===== config.mk =====
export PLATFORM = asap7
export DESIGN_NAME = dmem_access
export DESIGN_NICKNAME = d
export VERILOG_FILES = /design/src/rtl/mips_mem_pkg.sv /design/src/rtl/dmem_access_load_align.sv /design/src/rtl/dmem_access.sv
export SDC_FILE = /design/constraint.sdc
export NUM_CORES = 1
export LEC_CHECK = 0
export BUFFER_PORTS_ARGS = -buffer_cell BUFx4_ASAP7_75t_R
export CORE_MARGIN = 2
export CORE_UTILIZATION = 45
export CORNER = BC
export DETAILED_ROUTE_END_ITERATION = 16
export HOLD_SLACK_MARGIN = 10.0
export PLACE_DENSITY = 0.77
export SKIP_CTS_REPAIR_TIMING = 1
export SLEW_MARGIN = 40
export SYNTH_ARGS = -nofsm -noshare
export SYNTH_HDL_FRONTEND = slang
export SYNTH_SLANG_ARGS = --single-unit

===== constraint.sdc =====
# times in ps, capacitances in fF
create_clock -name clk -period 270 [get_ports clk]
set_input_delay 40.5 -clock clk [delete_from_list [all_inputs] [get_ports clk]]
set_output_delay 40.5 -clock clk [all_outputs]
set_load 5 [all_outputs]

===== src/rtl/mips_mem_pkg.sv =====
// Shared types and constants for the M-stage data-memory access unit.
package mips_mem_pkg;

    localparam int unsigned DMEM_TIMEOUT = 255;

    typedef enum logic [1:0] {
        SZ_BYTE = 2'd0,
        SZ_HALF = 2'd1,
        SZ_WORD = 2'd2
    } mem_size_t;

    typedef enum logic [1:0] {
        S_IDLE,
        S_BUSY,
        S_DONE
    } dmem_state_t;

    // Everything latched at issue; held for the whole transaction.
    typedef struct packed {
        logic [31:0] addr;
        logic        we;
        logic [3:0]  be;
        logic [31:0] wdata;
        mem_size_t   size;
        logic        sext;
        logic [1:0]  boff;
    } dmem_req_t;

    function automatic logic misaligned(input mem_size_t size, input logic [1:0] a);
        case (size)
            SZ_BYTE: return 1'b0;
            SZ_HALF: return a[0];
            default: return a != 2'b00;
        endcase
    endfunction

endpackage


===== src/rtl/dmem_access_load_align.sv =====
// Combinational load-data extraction: picks the byte/half lane and extends it.
module load_align
    import mips_mem_pkg::*;
(
    input  logic [31:0] rdata,
    input  logic [1:0]  addr,
    input  mem_size_t   size,
    input  logic        sext,
    output logic [31:0] data
);

    logic [7:0]  byte_v;
    logic [15:0] half_v;

    always_comb begin
        byte_v = rdata[7:0];
        case (addr)
            2'd0: byte_v = rdata[7:0];
            2'd1: byte_v = rdata[15:8];
            2'd2: byte_v = rdata[23:16];
            2'd3: byte_v = rdata[31:24];
            default: byte_v = rdata[7:0];
        endcase
        half_v = addr[1] ? rdata[31:16] : rdata[15:0];

        case (size)
            SZ_BYTE: data = {{24{sext & byte_v[7]}}, byte_v};
            SZ_HALF: data = {{16{sext & half_v[15]}}, half_v};
            default: data = rdata;
        endcase
    end

endmodule


===== src/rtl/dmem_access.sv =====
// M-stage data-memory access unit: turns load/store controls into a req/ack
// bus transaction, stalls the pipeline until it completes, then returns load data.
module dmem_access
    import mips_mem_pkg::*;
#(
    parameter int unsigned TIMEOUT = DMEM_TIMEOUT
) (
    input  logic        clk,
    input  logic        reset,
    input  logic        m_rmem,
    input  logic        m_wmem,
    input  logic [1:0]  m_size,
    input  logic        m_sext,
    input  logic        m_flush,
    input  logic [31:0] m_aluout,
    input  logic [31:0] m_b,
    output logic [31:0] m_memout,
    output logic        m_mem_stall,
    output logic        m_adel,
    output logic        m_ades,
    output logic        m_buserr,
    output logic        dmem_req,
    output logic        dmem_we,
    output logic [31:0] dmem_addr,
    output logic [31:0] dmem_wdata,
    output logic [3:0]  dmem_be,
    input  logic [31:0] dmem_rdata,
    input  logic        dmem_ack
);

    localparam logic [7:0] CNT_LAST = 8'(TIMEOUT - 1);

    dmem_state_t state, state_n;
    dmem_req_t   req_q, req_n;
    mem_size_t   size_n;
    logic [7:0]  cnt;
    logic [31:0] cap;
    logic [31:0] ld_data;
    logic        req_v;
    logic        buserr_q;
    logic        pend, mis, start;

    // Reserved size encoding behaves as a word access.
    assign size_n = (m_size == 2'd3) ? SZ_WORD : mem_size_t'(m_size);
    assign pend   = (m_rmem | m_wmem) & ~m_flush;
    assign mis    = misaligned(size_n, m_aluout[1:0]);
    assign m_adel = pend & m_rmem & mis;
    assign m_ades = pend & m_wmem & mis;

    always_comb begin
        req_n       = '0;
        req_n.addr  = {m_aluout[31:2], 2'b00};
        req_n.we    = m_wmem;
        req_n.size  = size_n;
        req_n.sext  = m_sext;
        req_n.boff  = m_aluout[1:0];
        case (size_n)
            SZ_BYTE: begin
                req_n.be    = 4'(4'b0001 << m_aluout[1:0]);
                req_n.wdata = {4{m_b[7:0]}};
            end
            SZ_HALF: begin
                req_n.be    = m_aluout[1] ? 4'b1100 : 4'b0011;
                req_n.wdata = {2{m_b[15:0]}};
            end
            default: begin
                req_n.be    = 4'b1111;
                req_n.wdata = m_b;
            end
        endcase
    end

    always_comb begin
        state_n     = state;
        start       = 1'b0;
        m_mem_stall = 1'b0;
        case (state)
            S_IDLE: begin
                if (pend && !mis) begin
                    start       = 1'b1;
                    m_mem_stall = 1'b1;
                    state_n     = S_BUSY;
                end
            end
            S_BUSY: begin
                m_mem_stall = 1'b1;
                if (dmem_ack || cnt == CNT_LAST) state_n = S_DONE;
            end
            S_DONE:  state_n = S_IDLE;
            default: state_n = S_IDLE;
        endcase
    end

    always_ff @(posedge clk or posedge reset) begin
        if (reset) begin
            state    <= S_IDLE;
            req_q    <= '0;
            req_v    <= 1'b0;
            cnt      <= 8'd0;
            cap      <= 32'd0;
            buserr_q <= 1'b0;
        end else begin
            state <= state_n;
            if (start) begin
                req_q    <= req_n;
                req_v    <= 1'b1;
                cnt      <= 8'd0;
                cap      <= 32'd0;
                buserr_q <= 1'b0;
            end else if (state == S_BUSY) begin
                // Ack wins over a timeout landing on the same cycle.
                if (dmem_ack) begin
                    cap      <= dmem_rdata;
                    buserr_q <= 1'b0;
                    req_v    <= 1'b0;
                end else if (cnt == CNT_LAST) begin
                    cap      <= 32'd0;
                    buserr_q <= 1'b1;
                    req_v    <= 1'b0;
                end else begin
                    cnt <= cnt + 8'd1;
                end
            end
        end
    end

    load_align u_load_align (
        .rdata (cap),
        .addr  (req_q.boff),
        .size  (req_q.size),
        .sext  (req_q.sext),
        .data  (ld_data)
    );

    assign dmem_req   = req_v;
    assign dmem_we    = req_q.we;
    assign dmem_addr  = req_q.addr;
    assign dmem_wdata = req_q.wdata;
    assign dmem_be    = req_q.be;
    assign m_memout   = (state == S_DONE && !req_q.we) ? ld_data : 32'd0;
    assign m_buserr   = (state == S_DONE) & buserr_q;

endmodule


[Word level (Yosys, flattened, before mapping)]
Cells that the tools add are included.
Operators by class
  add/sub/neg operators: 1
  equality and inequality tests: 13
  shifts and indexed selects: 1
  mux-type cells: 30
  bitwise logic cells: 10
  reduce and logical (&&, ||, !) cells: 15
Operator list (count)
  $mux 32: 5
  $pmux 36 s2: 1
  $pmux 32 s2: 1
  $mux 8: 4
  $pmux 8 s4: 1
  $mux 16: 1
  $mux 1: 10
  $add 8x1->8 const B: 1
  $and 1x1->1: 8
  $eq 2x1->1 const B: 4
  $eq 2x2->1 const B: 4
  $eq 8x8->1 const B: 1
  $logic_not 2->1: 4
  $mux 2: 3
  $ne 2x2->1 const B: 3
  $mux 4: 1
  $pmux 1 s2: 2
  $pmux 2 s2: 1
  $reduce_and 2->1: 2
  $reduce_bool 2->1: 2
  $shl 1x2->4 const A: 1
  $reduce_and 3->1: 1
  $reduce_bool 3->1: 1
  $logic_and 1x1->1: 2
  other kinds (5): 6
Word-level totals
  bits in registers: 116
  input bits: 105
  logic and storage cells: 82

[Depth between registers and ports, before layout]
Gate-level depths: netlist (run 1).
  depth after elaboration: 10
  gate-level depth with buffers: 9

[By module]
From an unflattened synthesis (run 1), not the netlist that was laid out.
Unflattened totals
  cell total of the unflattened synthesis: 832
  area total of the unflattened synthesis: 106.055 um2
By module, submodules not included
  dmem_access: instances 1, cells each 743, area each 95.484 um2
  load_align: instances 1, cells each 89, area each 10.570 um2

[Worst setup path after synthesis (run 1)]
Ideal clock, no wire load.
  kind: input-to-output
  from: input port m_size[1]
  to: output port m_mem_stall
  arrival time: 185.5 ps
  required time: 229.5 ps
  slack: 44.0 ps
  cell stages on the path: 8
  path buffers: 4
  cell sequence: BUFx4f -> OR2x2 -> BUFx6f -> AND2x4 -> OR2x2 -> BUFx3 -> BUFx2 -> NAND2x1
On the way
  cells in the longest elaborated chain, start to end: 8
Ends and longest elaborated chain
  start: declaration: RTL line dmem_access.sv:12  | input logic [1:0] m_size,
  $eq 2x2->1: RTL line dmem_access.sv:44  | assign size_n = (m_size == 2'd3) ? SZ_WORD : mem_size_t'(m_size);
  $mux 2 (*): RTL line dmem_access.sv:44
  $eq 2x1->1 or $logic_not 2->1 (tied branches): RTL line mips_mem_pkg.sv:30  | case (size)
  $pmux 1 s2 (*): RTL line mips_mem_pkg.sv:30
  $logic_not 1->1 (*): RTL line dmem_access.sv:79  | if (pend && !mis) begin
  $logic_and 1x1->1 (*): RTL line dmem_access.sv:79
  $mux 1 (*): RTL line dmem_access.sv:79
  $pmux 1 s2 (*): RTL line dmem_access.sv:77  | case (state)
  end: declaration: RTL line dmem_access.sv:18  | output logic m_mem_stall,
Mark *: on every way between the ends. The rest lies on a longest branch, timed or not.

[Worst setup path after layout (run 1)]
  from: register req_q[1] (netlist bit)
  to: output port m_memout[15]
On the way
  cells in the longest elaborated chain, start to end: 5
Ends and longest elaborated chain
  start: declaration: RTL line dmem_access.sv:34  | dmem_req_t req_q, req_n;
  start signal: assignment: RTL line dmem_access.sv:105  | req_q <= req_n;
  $eq 2x2->1, or another cell as far along: RTL line dmem_access_load_align.sv:17  | case (addr)
  $pmux 8 s4: RTL line dmem_access_load_align.sv:17
  $and 1x1->1: RTL line dmem_access_load_align.sv:27  | SZ_BYTE: data = {{24{sext & byte_v[7]}}, byte_v};
  $pmux 32 s2 (*): RTL line dmem_access_load_align.sv:26  | case (size)
  $mux 32 (*): RTL line dmem_access.sv:140  | assign m_memout = (state == S_DONE && !req_q.we) ? ld_data : 32'd0;
  end: declaration: RTL line dmem_access.sv:17  | output logic [31:0] m_memout,
Marks and branches as above.

==> results of run 1 <==
==> metrics by stage <==
stage                     util [%]  cells  hold slack [ps]  setup slack, ps
after floorplan                  -    852             37.3             14.8
after global placement        57.2   1069             38.9             30.9
after detailed placement      57.2   1069             39.3             26.5
after CTS                     59.8   1100            -6.02            -36.7
after global routing          64.6   1219             10.0            -27.4
final                         64.6   1219             13.1            -18.8
==> path summary, 6_finish.rpt <==
path | start | to | slack [ps] | depth (start not counted)
max reg2reg | state[1] | dmem_wdata[21] | 11 | 7
min | m_b[2] | dmem_wdata[2] | 13 | 3
max | req_q[1] | m_memout[15] | -19 | 7
min reg2reg | dmem_wdata[26] | dmem_wdata[26] | 40 | 1
max in group asynchronous | reset | dmem_wdata[12] | 171 | 5
min in group asynchronous | reset | cap[24] | 24 | 4
==> power groups by stage <==
stage          Combinational [mW]  Clock (mW)  Sequential [mW]
6_report                     1.25       0.786            0.962
5_1_grt                      1.30       0.814            0.971
4_1_cts                      1.18       0.791            0.963
3_5_place_dp                 1.18           0            0.974
3_3_place_gp                 1.17           0            0.972
2_1_floorplan               0.946           0            0.956
==> cells in the mapped netlist <==
master and number:
AND2x2 23, AND2x4 1, AND3x1 16, AO21x1 21, AO221x1 1, AO222x2 2
AO22x1 13, AO32x1 34, AOI21x1 22, BUFx2 108, BUFx3 5, BUFx4f 1
BUFx6f 3, DFFASRHQNx1 116, INVx1 125, NAND2x1 40, NOR2x1 19, NOR2x2 1
OA211x2 23, OA21x2 80, OAI21x1 1, OAI22x1 17, OR2x2 8, OR3x1 49
OR4x1 1, OR5x1 2, TIEHIx1 1, TIELOx1 1, XNOR2x2 1, XOR2x2 1
==> final cells by class <==
type / instances / area share (%)
clock inverters: 6 / 0.346
well taps: 106 / 2.29
inverters: 125 / 4.06
flip-flops and latches: 116 / 32.6
clock buffers: 25 / 3.59
tie cells: 118 / 3.83
multi-input cells: 377 / 28.7
repair buffers: 346 / 24.5
==> flip-flops by register name (all words and copies together) (netlist names) <==
register	cells
buserr_q	1
cap	32
cnt	8
dmem_addr	30
dmem_be	4
dmem_req	1
dmem_wdata	32
dmem_we	1
req_q	5
state	2
==> worst max-delay path: stages (launching register included) <==
cell and delay, ps:
DFFASRHQNx1 56, BUFx3 20, NAND2x1 6, OA211x2 32
AO21x1 21, AND2x4 19, OA21x2 19, BUFx6f 14
==> kinds of logic (layout without fill, tap and decap cells) <==
logic type             Yosys count  after routing  share of synthesized area (%)
buffers and inverters          242            502                           14.8
AO/OA/AOI/OAI                  214            215                           24.8
AND/OR/NAND/NOR                160            160                           14.6
flip-flops                     116            116                           45.4
other                            2            118                         0.0903
XOR/XNOR                         2              2                          0.331
==> per-layer routing <==
metal | part of all wire [%] | global-route usage, % | wire (um) | vias up
M1 | - | - | - | 3004
M2 | 34 | 18.4 | 920 | 4406
M3 | 46 | 16.1 | 1250 | 608
M4 | 14 | 5.10 | 377 | 129
M5 | 5.5 | 3.23 | 147 | 2
M6 | 0 | 0 | 0 | 0
M7 | 0 | 0 | 0 | -
==> impl_metrics.csv, run 1 <==
group,metric,value,unit
clocking,path_clk_slew,11,ps
drt,routed_wl,2700,um
placed_design,hpwl,1960,um
floorplanning,die_width,18.7,um
clocking,clk_latency,61,ps
cells_and_area,fin_nets,1206,
setup_path,worst_setup_path_start_kind,"flip-flop",
yosys,synth_top_area_share,45.4,%
yosys,synth-seq-cells,116,
floorplanning,ios,211,
sta,fin_skew,3.61,ps
power,internal-power,1.93,mW
power,total_leakage_power,75.1,nW
setup_path,cp.required,230,ps
yosys,syn_area,96.9,um^2
cells_and_area,multi_input_area,38.8,um^2
sta,maxSlewViolCount,0,
setup_path,end_kind,"primary output",
floorplanning,die_area,349,um^2
cells_and_area,n_fill_cell,1033,
floorplanning,start_util,46.4,%
power,swShare,35.6,%
hold_path,hold_path.class,"in -> reg",
cells_and_area,area_delta_synth_final,39.2,%
yosys,synthTopCellsByArea,"DFFASRHQNx1 45%, OA21x2 8.4%, BUFx2 8.1%",
global_route,grt_max_degree,67,
yosys,yosysWarnings,1,
power,p_clk_share,26.2,%
yosys,synth_cells,736,
setup_path,cp_max_fo,8,
clocking,cts_htree_levels,4,
cells_and_area,drive_gt1_share,46.9,%
drt,ant_nets,0,
sta,min_period,289,ps
floorplanning,die_y,18.7,um
setup_path,critPathKind,"reg -> out",
yosys,synth.distinct_cells,30,
floorplanning,core_area,209,um^2
sta,fmax,3460,MHz
cells_and_area,layout_common_cells,"183 x BUFx4, 124 x INVx1, 116 x DFFASRHQNx1, 116 x TIEHIx1, 114 x BUFx2",
drt,first_pass_iters,4,
yosys,yosysTopAreaCell,"DFFASRHQNx1",
drt,drt-wirelength-per-cell,2.21,um
flow_run,cap_violations,0,
power,switchingPower,1.06,mW
floorplanning,num_rows,53,
global_route,grt_overflow,0,
clocking,cts_root_buf,"BUFx4",
setup_path,worstPathArrival,248,ps
global_route,grt_usage,8.65,%
status,failed_checks,"setup timing",
drt,via_per_inst,6.68,
cells_and_area,diodes,0,
sta,hold_violations,0,
sta,relSlewSlack,49.9,%
sta,grt_setup_unrepaired,"yes",
drt,remaining_drc_errors,0,
cells_and_area,design_area,135,um^2
sta,period_share,107,%
power,p_total,2.99,mW
power,combPwrFrac,41.6,%
placed_design,port-buffer-count,208,
power,seqPwrFrac,32.1,%
yosys,seq_area_frac_synth,45.4,%
clocking,tritoncts,"done",
sta,fin_setup_tns,-347,ps
global_route,grt_pass1_vias,6861,
cells_and_area,final_common_cell,"BUFx4",
sta,tightestPinTransition,160,ps
clocking,cts_buffer_depth,2,
yosys,syn_avg_cell_area,0.132,um^2
drt,vias,8149,
status,status,"finished with violations",
placed_design,placed_area,119,um^2
power,ir_drop,6080,uV
placed_design,gp_congestion,0.564,
clocking,cts_sinks,116,
clocking,cts_buffers,17,
drt,drt_first_iter_violations,257,
sta,setup_violations,32,
global_route,grt_pass1_wl,3820,um
cells_and_area,register_area,44.0,um^2
power,p_per_area,22200,nW/um^2
sta,setup_ws,-18.8,ps
(Power assumes the default switching activity.)
==> run 2, diff against run 1 <==
Settings changed: SKIP_CTS_REPAIR_TIMING 1 to not set.
==> run 2 against run 1 <==
Against the previous run: the flow still finishes with violations (setup timing); clock skew fell by 0.16 ps; global-route usage rose by 0.46 points; first-iteration DRC count fell by 6.2%; fmax rose by 1.8%; sequential cell count did not move; non-clock buffer count rose by 2; cell area rose by 0.34%; sequential power fell by 0.4%; via count fell by 0.53%; largest power group unchanged.
==> impl_metrics.csv, run 2 (synthesized netlist as in run 1, its figures left out) <==
group,metric,value,unit
clocking,tritoncts,"done",
status,failed_checks,"setup timing",
setup_path,cpMostUsedCell,"OA21x2",
drt,drt-wirelength-per-cell,2.21,um
drt,routed_wl,2700,um
power,ir_drop,6330,uV
drt,route.m3.wl,1260,um
clocking,cts_root_buf,"BUFx4",
setup_path,critPathKind,"reg -> out",
setup_path,r2r_start,"state[1]",
floorplanning,die_width,18.7,um
sta,fmax,3520,MHz
cells_and_area,multi_input_area,38.8,um^2
cells_and_area,area_delta_synth_final,39.6,%
cells_and_area,register_area,44.0,um^2
clocking,clk_latency,61,ps
cells_and_area,n_fill_cell,1033,
global_route,grt_pass1_vias,7443,
placed_design,port-buffer-count,208,
power,total_leakage_power,75.8,nW
sta,maxSlewViolCount,0,
setup_path,crit_path_cell_trace,"BUFx3 > NAND2x1 > OA21x2 > OA211x2 > OA21x2 > OA21x2 > BUFx6f",
power,p_per_area,22200,nW/um^2
setup_path,worstPathArrival,243,ps
clocking,cts_sinks,116,
drt,ant_nets,0,
sta,setup_ws,-13.8,ps
setup_path,critPathMaxStageDelay,46,ps
floorplanning,core_area,209,um^2
drt,drt-m2-wl,900,um
drt,remaining_drc_errors,0,
drt,wl_m4,392,um
setup_path,end_kind,"primary output",
global_route,grt_max_degree,67,
cells_and_area,fin_nets,1208,
floorplanning,num_rows,53,
cells_and_area,drive_gt1_share,47.0,%
floorplanning,die_y,18.7,um
setup_path,r2r_slack,19,ps
sta,period_share,105,%
sta,min_period,284,ps
hold_path,holdPathEnd,"dmem_wdata[2]",
global_route,grt_pass1_wl,4050,um
global_route,grt_overflow,0,
setup_path,crit_path_top_delay_cell,"DFFASRHQNx1",
sta,relSlewSlack,54.3,%
placed_design,pre_cts_ws,26.5,ps
cells_and_area,diodes,0,
clocking,cts_htree_levels,4,
placed_design,hpwl,1960,um
cells_and_area,layout_common_cells,"179 x BUFx4, 124 x INVx1, 116 x DFFASRHQNx1, 116 x TIEHIx1, 113 x BUFx2",
floorplanning,ios,211,
global_route,grt_usage,9.11,%
cells_and_area,final_common_cell,"BUFx4",
flow_run,cap_violations,0,
sta,grt_setup_unrepaired,"yes",
drt,vias,8106,
hold_path,hold_start,"m_b[2]",
drt,drt_first_iter_violations,241,
setup_path,cp_max_fo,8,
sta,hold_violations,0,
placed_design,placed_cells,1069,
setup_path,cp.required,230,ps
clocking,cts_buffer_depth,2,
placed_design,gp_congestion,0.564,
cells_and_area,stdcell_count,1221,
setup_path,r2r_cells,6,
sta,setup_violations,32,
status,status,"finished with violations",
sta,tightestPinTransition,146,ps
hold_path,hold_depth,3,
floorplanning,die_area,349,um^2
setup_path,rr_endpoint,"dmem_addr[2]",
sta,fin_skew,3.45,ps
hold_path,hold_path.class,"in -> reg",
drt,via_per_inst,6.64,
floorplanning,start_util,46.4,%
clocking,cts_buffers,17,
drt,first_pass_iters,4,
setup_path,worst_setup_path_start_kind,"flip-flop",
clocking,path_clk_slew,11,ps
## run 2: critical path, delay by kind of cell (launching register included)
kind,cells,cell delay (ps)
DFF,1,46
buffers and inverters,2,34
AOI/OAI and AO/OA,4,91
and+or+nand+nor,1,8
## run 2: report_power, final
| part | internal (mW) | switching (mW) | leakage [nW] |
|---|---|---|---|
| Sequential | 0.831 | 0.127 | 13.5 |
| Clock | 0.505 | 0.279 | 4.87 |
| Combinational | 0.601 | 0.661 | 57.4 |
## run 2: per-layer routing
| metal | GRT usage [%] | part of all wire, % |
|---|---|---|
| M7 | 0 | 0 |
| M6 | 0 | 0 |
| M5 | 3.46 | 5.5 |
| M4 | 5.10 | 15 |
| M3 | 17.5 | 47 |
| M2 | 18.9 | 33 |
## run 2: metrics by stage
step           instance area, um^2  TNS [ps]  power (mW)  utilization, %  hold slack, ps
2_1_floorplan                  102         0        1.90               -            37.3
4_1_cts                        133      -326        2.99            63.7            10.1
5_1_grt                        135      -552        3.09            64.9            10.0
3_3_place_gp                   119         0        2.15            57.2            38.9
3_5_place_dp                   119         0        2.15            57.2            39.3
6_report                       135      -280        3.01            64.9            12.6
## run 2: cell type report
cell class | count | area share, %
clock buffers | 25 | 3.58
clock inverters | 6 | 0.345
flip-flops and latches | 116 | 32.5
multi-input cells | 377 | 28.6
well taps | 106 | 2.28
inverters | 125 | 4.05
repair buffers | 348 | 24.8
tie cells | 118 | 3.81
## run 2: timing repair
item,in CTS,in global routing
gates cloned,1,0
setup buffers,5,3
endpoints found under the hold margin,69,31
hold buffers,83,29
gates resized for setup,67,0
pin swaps,13,13
endpoints found under the setup margin,33,32
## run 2: worst max-delay path by stage
stage / start / end / slack, ps / cells after the start
after floorplan: reset / buserr_q / 15 / 1
after global placement: m_size[0] / dmem_wdata[25] / 31 / 7
after detailed placement: m_size[0] / dmem_wdata[27] / 26 / 7
after CTS: req_q[1] / m_memout[15] / -18 / 7
after global routing: req_q[1] / m_memout[22] / -23 / 7
final: req_q[1] / m_memout[22] / -14 / 7
==> run 3, diff against run 2 <==
Settings changed: PLACE_DENSITY 0.77 to 0.76, REMOVE_ABC_BUFFERS set to 1, SYNTH_HIERARCHICAL set to 1, SYNTH_MINIMUM_KEEP_SIZE set to 0.
==> run 3 against run 2 <==
Against the previous run: utilization is 3.9 points lower; combinational power is 31% higher; worst setup slack worse by 14 ps; synthesized area is 9.4% higher; the run still ends with setup timing unresolved; sequential power is 2% higher.
==> impl_metrics.csv, run 3 <==
group,metric,value,unit
clocking,cts_root_buf,"BUFx4",
status,failed_checks,"setup timing",
yosys,synthAdderAreaFrac,0,%
clocking,clk_latency,61,ps
yosys,seq_area_frac_synth,41.5,%
yosys,syn_avg_cell_area,0.127,um^2
floorplanning,die_area,374,um^2
global_route,grt_pass1_vias,7987,
sta,grt_setup_unrepaired,"yes",
cells_and_area,final_common_cell,"BUFx4",
sta,fmax,3360,MHz
setup_path,critPathMaxStageDelay,42,ps
setup_path,end_kind,"primary output",
clocking,cts_buffer_depth,2,
drt,drt-wirelength-per-cell,2.27,um
yosys,synth_most_common_cell,"INVx1",
yosys,synth_cells,832,
setup_path,cp_max_fo,7,
yosys,yosysTopAreaCell,"DFFASRHQNx1",
floorplanning,core_area,231,um^2
cells_and_area,layout_common_cells,"177 x BUFx4, 121 x INVx1, 116 x DFFASRHQNx1, 116 x TIEHIx1, 100 x OA21x2",
drt,ant_nets,0,
drt,remaining_drc_errors,0,
drt,route.m3.wl,1270,um
yosys,synth_xor_area_share,0.302,%
setup_path,crit_path_cell_trace,"INVx2 > AND2x2 > AO21x2 > AO33x2 > AO222x2 > AND2x2 > BUFx6f",
setup_path,crit_path_top_delay_cell,"DFFASRHQNx1",
sta,tightestPinTransition,131,ps
global_route,grt_pass1_wl,4320,um
status,status,"finished with violations",
sta,period_share,110,%
drt,topRoutingLayerUsed,"M5",
yosys,synth.distinct_cells,33,
drt,routed_wl,2860,um
drt,drt-m2-wl,1000,um
placed_design,gp_congestion,0.568,
sta,setup_ws,-28.0,ps
clocking,cts_htree_levels,4,
yosys,synth-seq-cells,116,
sta,setup_violations,32,
floorplanning,die_y,19.4,um
drt,vias,8752,
power,p_total,3.39,mW
global_route,grt_max_degree,103,
setup_path,worstPathArrival,258,ps
cells_and_area,area_delta_synth_final,32.9,%
clocking,path_clk_slew,11,ps
floorplanning,ios,211,
setup_path,critPathKind,"reg -> out",
cells_and_area,fin_nets,1243,
setup_path,cp.required,230,ps
cells_and_area,diodes,0,
yosys,synth_ff_type,"DFFASRHQNx1",
drt,drt_first_iter_violations,226,
clocking,cts_sinks,116,
power,ir_drop,5890,uV
yosys,synth_comb_area_leader,"compound AO/OA/AOI/OAI gates",
placed_design,placed_cells,1160,
global_route,grt_overflow,0,
yosys,async_flop_share,100,%
sta,hold_violations,0,
cells_and_area,drive_gt1_share,49.9,%
yosys,yosysWarnings,33,
sta,fin_skew,3.59,ps
setup_path,worst_setup_path_start_kind,"flip-flop",
flow_run,cap_violations,0,
yosys,synth_compound_area_share,24.9,%
global_route,grt_usage,8.99,%
hold_path,hold_path.class,"in -> reg",
power,total_leakage_power,81.4,nW
yosys,synthSimpleGateAreaFrac,18.5,%
drt,via_per_inst,6.93,
floorplanning,die_width,19.4,um
yosys,syn_area,106,um^2
drt,wl_m4,449,um
sta,maxSlewViolCount,0,
yosys,synth_top_cells_by_count,"127 x INVx1, 118 x BUFx2, 116 x DFFASRHQNx1, 100 x OA21x2, 72 x OR3x1",
floorplanning,num_rows,56,
yosys,synth_top_area_share,41.5,%
setup_path,cpMostUsedCell,"AND2x2",
sta,relSlewSlack,59.0,%
yosys,synthTopCellsByArea,"DFFASRHQNx1 41%, OA21x2 9.6%, BUFx2 8.1%",
drt,first_pass_iters,4,
sta,min_period,298,ps
clocking,tritoncts,"done",
cells_and_area,stdcell_count,1263,
placed_design,port-buffer-count,208,
floorplanning,start_util,45.9,%
placed_design,hpwl,2030,um
cells_and_area,post-route-util,61.0,%
clocking,cts_buffers,17,
power,p_per_area,24100,nW/um^2
==> run 3: changes by cell type in the layout (fill, tap and decap cells not counted), moves of 14 or more <==
cell	delta
AO221x1	+15
AND3x1	+27
AND2x2	+29
NAND2x1	-24
AO32x1	-33
OAI22x1	-16
OR3x1	+22
AO21x2	+31
BUFx2	-51
OA21x2	+19
AOI21x1	-22
OA22x2	+14
==> run 3: repair_timing <==
| item | 4_1_cts | 5_1_grt |
|---|---|---|
| endpoints found under the hold margin | 62 | 14 |
| pin swaps | 16 | 3 |
| setup buffers | 3 | 4 |
| setup endpoints to repair | 33 | 33 |
| gates resized for setup | 54 | 28 |
| gates cloned | 3 | 0 |
| hold buffers | 47 | 14 |
==> run 3: area by class of cell <==
type	count	area [um^2]
tie	118	5.16
multi-input combinational	458	47.1
clock inverter	10	0.846
clock buffer	22	4.32
tap	112	3.27
fill	1233	90.2
sequential	116	44.0
inverter	127	5.64
timing repair buffer	300	30.6
==> run 3: worst max-delay path, delay by kind of cell (launching register included) <==
kind | cells | cell delay (ps)
flops | 1 | 42
compound gates | 3 | 92
buf+inv | 2 | 27
simple gates | 2 | 33
==> run 3: kinds of logic after synthesis <==
kind of cell	count (synthesis)
DFF	116
AOI/OAI and AO/OA	234
other	2
buffers and inverters	259
and+or+nand+nor	219
xor gates and xnor gates	2
==> run 3: worst paths after layout <==
kind / cells past startpoint / start / endpoint / slack [ps]
max reg2reg: 4 / cnt[4] / cap[18] / 33
min: 3 / m_aluout[26] / dmem_addr[26] / 12
max: 7 / req_q[1] / m_memout[13] / -28
min reg2reg: 1 / dmem_wdata[24] / dmem_wdata[24] / 38
min in group asynchronous: 4 / reset / dmem_addr[26] / 20
max in group asynchronous: 5 / reset / dmem_wdata[16] / 167
==> run 3: through the flow <==
stage                     setup slack [ps]  hold WS, ps  instance area, um^2  TNS, ps
final                                -28.0         12.1                  141     -686
after global routing                 -34.9         10.0                  141     -938
after CTS                            -28.5         10.0                  139     -690
after detailed placement              8.63         38.0                  128        0
after global placement                11.3         38.2                  128        0
after floorplan                       -298         36.9                  101   -24332
==> run 3: report_power, final <==
part	internal, mW	total, mW	switching [mW]	leakage [nW]
Combinational	0.804	1.65	0.849	63.2
Sequential	0.888	0.973	0.0855	13.4
Clock	0.466	0.764	0.298	4.71
Total	2.16	3.39	1.23	81.4
==> run 3: per-layer routing <==
| metal | vias to the layer above | GRT usage (%) |
|---|---|---|
| M1 | 3241 | - |
| M3 | 709 | 16.6 |
| M4 | 119 | 5.34 |
| M2 | 4683 | 19.6 |
| M5 | 0 | 2.77 |
| M7 | - | 0 |
| M6 | 0 | 0 |
